===== src/rtl/mem_bus_pkg.sv =====
// Shared types and address decode for the 6502 memory bus controller.
// Region decode is a pure function so the top only latches its result.
package mem_bus_pkg;

    typedef enum logic [1:0] {
        IDLE     = 2'd0,
        ACCESS   = 2'd1,
        MEM_WAIT = 2'd2
    } state_e;

    typedef enum logic [1:0] {
        RGN_RAM  = 2'd0,
        RGN_IO   = 2'd1,
        RGN_ROM  = 2'd2,
        RGN_NONE = 2'd3
    } region_e;

    localparam logic [7:0] IO_LEDS       = 8'h00;
    localparam logic [7:0] IO_BUTTONS    = 8'h01;
    localparam logic [7:0] UNMAPPED_READ = 8'hFF;

    // 17-bit arithmetic keeps window ends that reach 16'hFFFF from wrapping.
    function automatic region_e decode_region(
        input logic [15:0] addr,
        input logic [15:0] ram_base,
        input int          ram_bits,
        input logic [15:0] io_base,
        input logic [15:0] rom_base
    );
        logic [16:0] a;
        logic [16:0] ram_end;
        logic [16:0] io_end;
        region_e     rgn;
        a       = {1'b0, addr};
        ram_end = {1'b0, ram_base} + (17'd1 << ram_bits);
        io_end  = {1'b0, io_base} + 17'd256;
        if (a >= {1'b0, ram_base} && a < ram_end) begin
            rgn = RGN_RAM;
        end else if (a >= {1'b0, io_base} && a < io_end) begin
            rgn = RGN_IO;
        end else if (a >= {1'b0, rom_base}) begin
            rgn = RGN_ROM;
        end else begin
            rgn = RGN_NONE;
        end
        return rgn;
    endfunction

endpackage


===== src/rtl/sync2.sv =====
// Two-flop synchronizer for asynchronous level inputs such as push-buttons.
module sync2 #(
    parameter int WIDTH = 1
) (
    input  logic             clk,
    input  logic             srst,
    input  logic [WIDTH-1:0] d_i,
    output logic [WIDTH-1:0] q_o
);

    logic [WIDTH-1:0] meta_q;
    logic [WIDTH-1:0] sync_q;

    always_ff @(posedge clk) begin
        if (srst) begin
            meta_q <= '0;
            sync_q <= '0;
        end else begin
            meta_q <= d_i;
            sync_q <= meta_q;
        end
    end

    assign q_o = sync_q;

endmodule


===== src/rtl/memory_bus_ctrl.sv =====
// Single-transfer bus controller: decodes CPU addresses to RAM, ROM or I/O and
// hides the registered read latency of the memories behind one ready pulse.
module memory_bus_ctrl
    import mem_bus_pkg::*;
#(
    parameter logic [15:0] RAM_BASE      = 16'h0000,
    parameter int          RAM_ADDR_BITS = 9,
    parameter logic [15:0] IO_BASE       = 16'h8000,
    parameter logic [15:0] ROM_BASE      = 16'hC000
) (
    input  logic                     raw_clk,
    input  logic                     reset,
    input  logic                     bus_request,
    input  logic [15:0]              bus_address,
    input  logic [7:0]               bus_data_in,
    input  logic                     bus_write_enable,
    output logic [7:0]               bus_data_out,
    output logic                     bus_ready,
    output logic [RAM_ADDR_BITS-1:0] ram_address,
    output logic [7:0]               ram_data_in,
    output logic                     ram_write_enable,
    input  logic [7:0]               ram_data_out,
    output logic [13:0]              rom_address,
    input  logic [7:0]               rom_data_out,
    output logic [7:0]               leds,
    input  logic [3:0]               buttons
);

    state_e      state_q, state_d;
    region_e     region_q;
    logic [13:0] addr_q;   // region is latched separately, so only the low bits matter
    logic [7:0]  wdata_q;
    logic        we_q;
    logic        ready_q;
    logic [7:0]  rdata_q;
    logic [7:0]  leds_q;
    logic [3:0]  btn_sync;
    logic [7:0]  io_rdata;

    sync2 #(.WIDTH(4)) u_btn_sync (
        .clk  (raw_clk),
        .srst (reset),
        .d_i  (buttons),
        .q_o  (btn_sync)
    );

    always_ff @(posedge raw_clk) begin
        if (reset) begin
            state_q <= IDLE;
        end else begin
            state_q <= state_d;
        end
    end

    always_comb begin
        state_d = state_q;
        case (state_q)
            IDLE:     if (bus_request) state_d = ACCESS;
            ACCESS:   state_d = (region_q == RGN_RAM || region_q == RGN_ROM) ? MEM_WAIT : IDLE;
            MEM_WAIT: state_d = IDLE;
            default:  state_d = IDLE;
        endcase
    end

    always_comb begin
        io_rdata = UNMAPPED_READ;
        case (addr_q[7:0])
            IO_LEDS:    io_rdata = leds_q;
            IO_BUTTONS: io_rdata = {4'b0000, btn_sync};
            default:    io_rdata = UNMAPPED_READ;
        endcase
    end

    always_ff @(posedge raw_clk) begin
        if (reset) begin
            region_q <= RGN_NONE;
            addr_q   <= '0;
            wdata_q  <= '0;
            we_q     <= 1'b0;
            ready_q  <= 1'b0;
            rdata_q  <= 8'h00;
            leds_q   <= 8'h00;
        end else begin
            ready_q <= 1'b0;
            case (state_q)
                IDLE: begin
                    if (bus_request) begin
                        region_q <= decode_region(bus_address, RAM_BASE, RAM_ADDR_BITS,
                                                  IO_BASE, ROM_BASE);
                        addr_q   <= bus_address[13:0];
                        wdata_q  <= bus_data_in;
                        we_q     <= bus_write_enable;
                    end
                end
                ACCESS: begin
                    if (region_q == RGN_IO || region_q == RGN_NONE) begin
                        ready_q <= 1'b1;
                        if (we_q) begin
                            rdata_q <= wdata_q;
                        end else begin
                            rdata_q <= (region_q == RGN_IO) ? io_rdata : UNMAPPED_READ;
                        end
                        if (we_q && region_q == RGN_IO && addr_q[7:0] == IO_LEDS) begin
                            leds_q <= wdata_q;
                        end
                    end
                end
                MEM_WAIT: begin
                    ready_q <= 1'b1;
                    if (region_q == RGN_RAM) begin
                        rdata_q <= we_q ? wdata_q : ram_data_out;
                    end else begin
                        rdata_q <= rom_data_out;
                    end
                end
                default: ready_q <= 1'b0;
            endcase
        end
    end

    // The strobe is gated by reset so an aborted ACCESS cycle never writes RAM.
    always_comb begin
        ram_write_enable = we_q && (region_q == RGN_RAM) && (state_q == ACCESS) && !reset;
        ram_address      = addr_q[RAM_ADDR_BITS-1:0];
        ram_data_in      = wdata_q;
        rom_address      = addr_q;
        bus_ready        = ready_q;
        bus_data_out     = rdata_q;
        leds             = leds_q;
    end

endmodule


===== config.mk =====
export PLATFORM = asap7
export DESIGN_NAME = memory_bus_ctrl
export DESIGN_NICKNAME = d
export VERILOG_FILES = /design/src/rtl/mem_bus_pkg.sv /design/src/rtl/sync2.sv /design/src/rtl/memory_bus_ctrl.sv
export SDC_FILE = /design/constraint.sdc
export NUM_CORES = 1
export LEC_CHECK = 0
export ABC_CLOCK_PERIOD_IN_PS = 170
export BUFFER_PORTS_ARGS = -buffer_cell BUFx2_ASAP7_75t_R
export CORE_UTILIZATION = 47
export CORNER = BC
export CTS_CLUSTER_SIZE = 14
export DETAILED_ROUTE_END_ITERATION = 8
export GPL_TIMING_DRIVEN = 1
export PLACE_DENSITY = 0.85
export SLEW_MARGIN = 0
export SYNTH_ARGS = -nofsm -noshare
export SYNTH_HDL_FRONTEND = slang
export SYNTH_SLANG_ARGS = --single-unit

===== constraint.sdc =====
# times in ps, capacitances in fF
create_clock -name raw_clk -period 170 [get_ports raw_clk]
set_input_delay 17 -clock raw_clk [delete_from_list [all_inputs] [get_ports raw_clk]]
set_output_delay 17 -clock raw_clk [all_outputs]
set_load 10 [all_outputs]

==> impl_metrics.ini <==
[run_status]
status = complete, but fails checks
violations = negative setup slack

[pwr]
swShare_pct = 35.5
ir_worst_vdd_mv = 5.90
pwr-share-clk_pct = 22.6
seq_power_share_pct = 46.2
comb_power_share_pct = 31.1
intPower_mw = 0.725
power.total_mw = 1.12
switchingPower_mw = 0.398
p_leak_nw = 30.5
p_per_area_nw_per_um2 = 21600

[timing]
setup_viol = 1
fin_tns_setup_ps = -7.98
whs_ps = 1.68
rsz0062_at_grt = yes
timing.slew.headroom_pct = 81.0
max_slew.worst_pin.slew_ps = 60.9
hold_violations = 0
finalClockSkew_ps = 4.60
period_share_pct = 105
max_freq_mhz = 5620
finalMaxSlewViolations = 0
worst_slack_ps = -7.98
fin_crit_ps = 178

[worst_setup_path]
r2r_end = leds[2]$_SDFFE_PP0P_
critPathKind = reg -> out
endpoint_kind = primary output
arrival_ps = 161
worst-path-max-fanout = 2
ff2ff_path_depth = 5
crit_required_ps = 153
cp_slowest_cell = DFFHQNx1
critPathLaunchType = flop
regToRegStartpoint = rom_address[6]$_SDFFE_PP0P_
path_cells = INVx2 -> AND4x1 -> AND3x1 -> BUFx6f
reg2reg_slack_ps = 5
slowest_delay_ps = 46
startpoint = state_q[0]$_SDFFE_PP0P_

[hold_path]
min_path_type = in -> reg
hold_path_end = rom_address[4]$_SDFFE_PP0P_
hold_path_depth = 3
min_from = bus_address[4]

[grt]
grt_pass1_vias = 3065
grt_max_degree = 28
gr-usage-all-layers_pct = 8.87
grt_pass1_wl_microns = 1430
grt_overflow_total = 0

[cells_and_area]
syn_to_final_growth_pct = 30.5
drive_gt1_share_pct = 54.2
final_util_pct = 63.7
final_nets = 475
n_antenna_cell = 0
final_cells = 494
finish.instance_area_sq_um = 52.1

[drt]
wl_m4_microns = 95
routed_wl_microns = 900
vias = 3133
viasPerCell = 6.34
dr.pass1.iters = 4
wl_m2_microns = 317
drt_iter0_markers = 84
ant_nets = 0
m3_length_microns = 445
drc = 0
avgRoutedWirePerCell_microns = 1.82

[clock_network]
clk_latency_ps = 44
cts_root_buffer = BUFx2
cts_buffer_depth = 2
clkTransAtPathRegs_ps = 37
cts_inserted_buffers = 5
cts.sink_count = 52
cts_tree = built
htree_levels = 2

[die]
die-width_microns = 11.2
die_h_microns = 11.2
num_rows = 33
dieArea_sq_um = 126
start_util_pct = 48.8
ios = 97
fp.coreArea_sq_um = 81.8

[yosys]
synth_top_flop_cell = DFFHQNx1
syn_nets = 347
synth.avg_cell_area_sq_um = 0.133
synth_xor_area_share_pct = 0
yosys_warnings = 1
yosys.area.top_type_share_pct = 38.0
synth_simple_gate_area_share_pct = 21.6
ys_ff_latch = 52
synth_compound_area_share_pct = 28.7
synth_most_common_cell = DFFHQNx1
synth.yosys.seq_area_share_pct = 38.0
ys_top_cells_by_area = DFFHQNx1, OA211x2, NAND2x1, INVx1, AO31x2
synthTopCellsByCount = DFFHQNx1, INVx1, OA211x2, NAND2x1, BUFx2
async_flop_share_pct = 0
synth_comb_area_leader = compound AO/OA/AOI/OAI gates
synth_top_cell_by_area = DFFHQNx1
synth_cell_types = 28
synth_fa_ha_area_share_pct = 0
netlist_area_sq_um = 39.9
netlist_instances = 299

[placed_design]
numPlacedInstances = 447
hpwl_microns = 668
place_ws_ps = 6.20
place_congestion = 0.575
port_buffers = 96
placed_cell_area_sq_um = 47.9

[job]
cap_violations = 0
[registers in the layout, summed over array words and instances, names as in the netlist]
signal and flops:
rom_address 14, bus_data_out 8, leds 8, ram_data_in 8
u_btn_sync.meta_q 4, u_btn_sync.q_o 4, region_q 2, state_q 2
bus_ready 1, we_q 1
[logic make-up after synthesis]
family,count (synthesis)
AND/OR/NAND/NOR,93
AO/OA/AOI/OAI,78
buffers and inverters,76
flip-flops,52
[routing by layer]
metal | share of wire [%] | vias up | GRT usage [%]
M6 | 0 | 0 | 0
M2 | 35 | 1604 | 17.9
M3 | 49 | 198 | 18.8
M4 | 11 | 56 | 3.94
M7 | 0 | - | 0
M1 | - | 1275 | -
M5 | 4.7 | 0 | 2.35
[what timing repair did]
item                       CTS  global route
setup endpoints to repair    3             4
setup buffers                2             5
pin swaps                    0             1
resized for setup            6             6
hold buffers                33             0
hold endpoints to repair    28             0
[worst max path at each step]
stage | end | slack, ps | cells after the start
6_report | ram_write_enable | -8 | 4
5_1_grt | ram_write_enable | -12 | 4
4_1_cts | ram_write_enable | -14 | 4
3_5_place_dp | bus_data_out[5]$_SDFFE_PP0P_ | 6 | 4
3_3_place_gp | bus_data_out[0]$_SDFFE_PP0P_ | 9 | 4
2_1_floorplan | bus_data_out[0]$_SDFFE_PP0P_ | 2 | 5
[worst max-delay path, delay by kind of cell (launching register included)]
kind,cells,cell delay [ps]
buf+inv,2,26
flops,1,46
simple gates,2,45
[cells in the final DEF (no fill, tap or decap), types with 11 or more instances in the layout]
cell type,netlist,layout
OR3x1,11,11
INVx1,43,41
NAND2x1,30,30
BUFx2,22,131
OA211x2,31,31
BUFx3,5,18
NOR2x1,14,14
DFFHQNx1,52,52
AND2x2,19,19
[power by group through the flow]
stage	combinational, mW	clock, mW	sequential, mW
after floorplan	0.263	0	0.532
after global placement	0.324	0	0.535
after detailed placement	0.327	0	0.535
after CTS	0.346	0.255	0.519
after global routing	0.361	0.265	0.521
final	0.349	0.254	0.519
[area by class of cell]
cell class | instances | area, sq um
well taps | 66 | 1.92
fillers | 427 | 29.7
clock buffers | 6 | 0.598
repair buffers | 152 | 11.9
clock inverters | 2 | 0.423
multi-input cells | 171 | 20.1
inverters | 45 | 2.03
flip-flops and latches | 52 | 15.2
No activity file was read; power rests on OpenSTA's default activity.
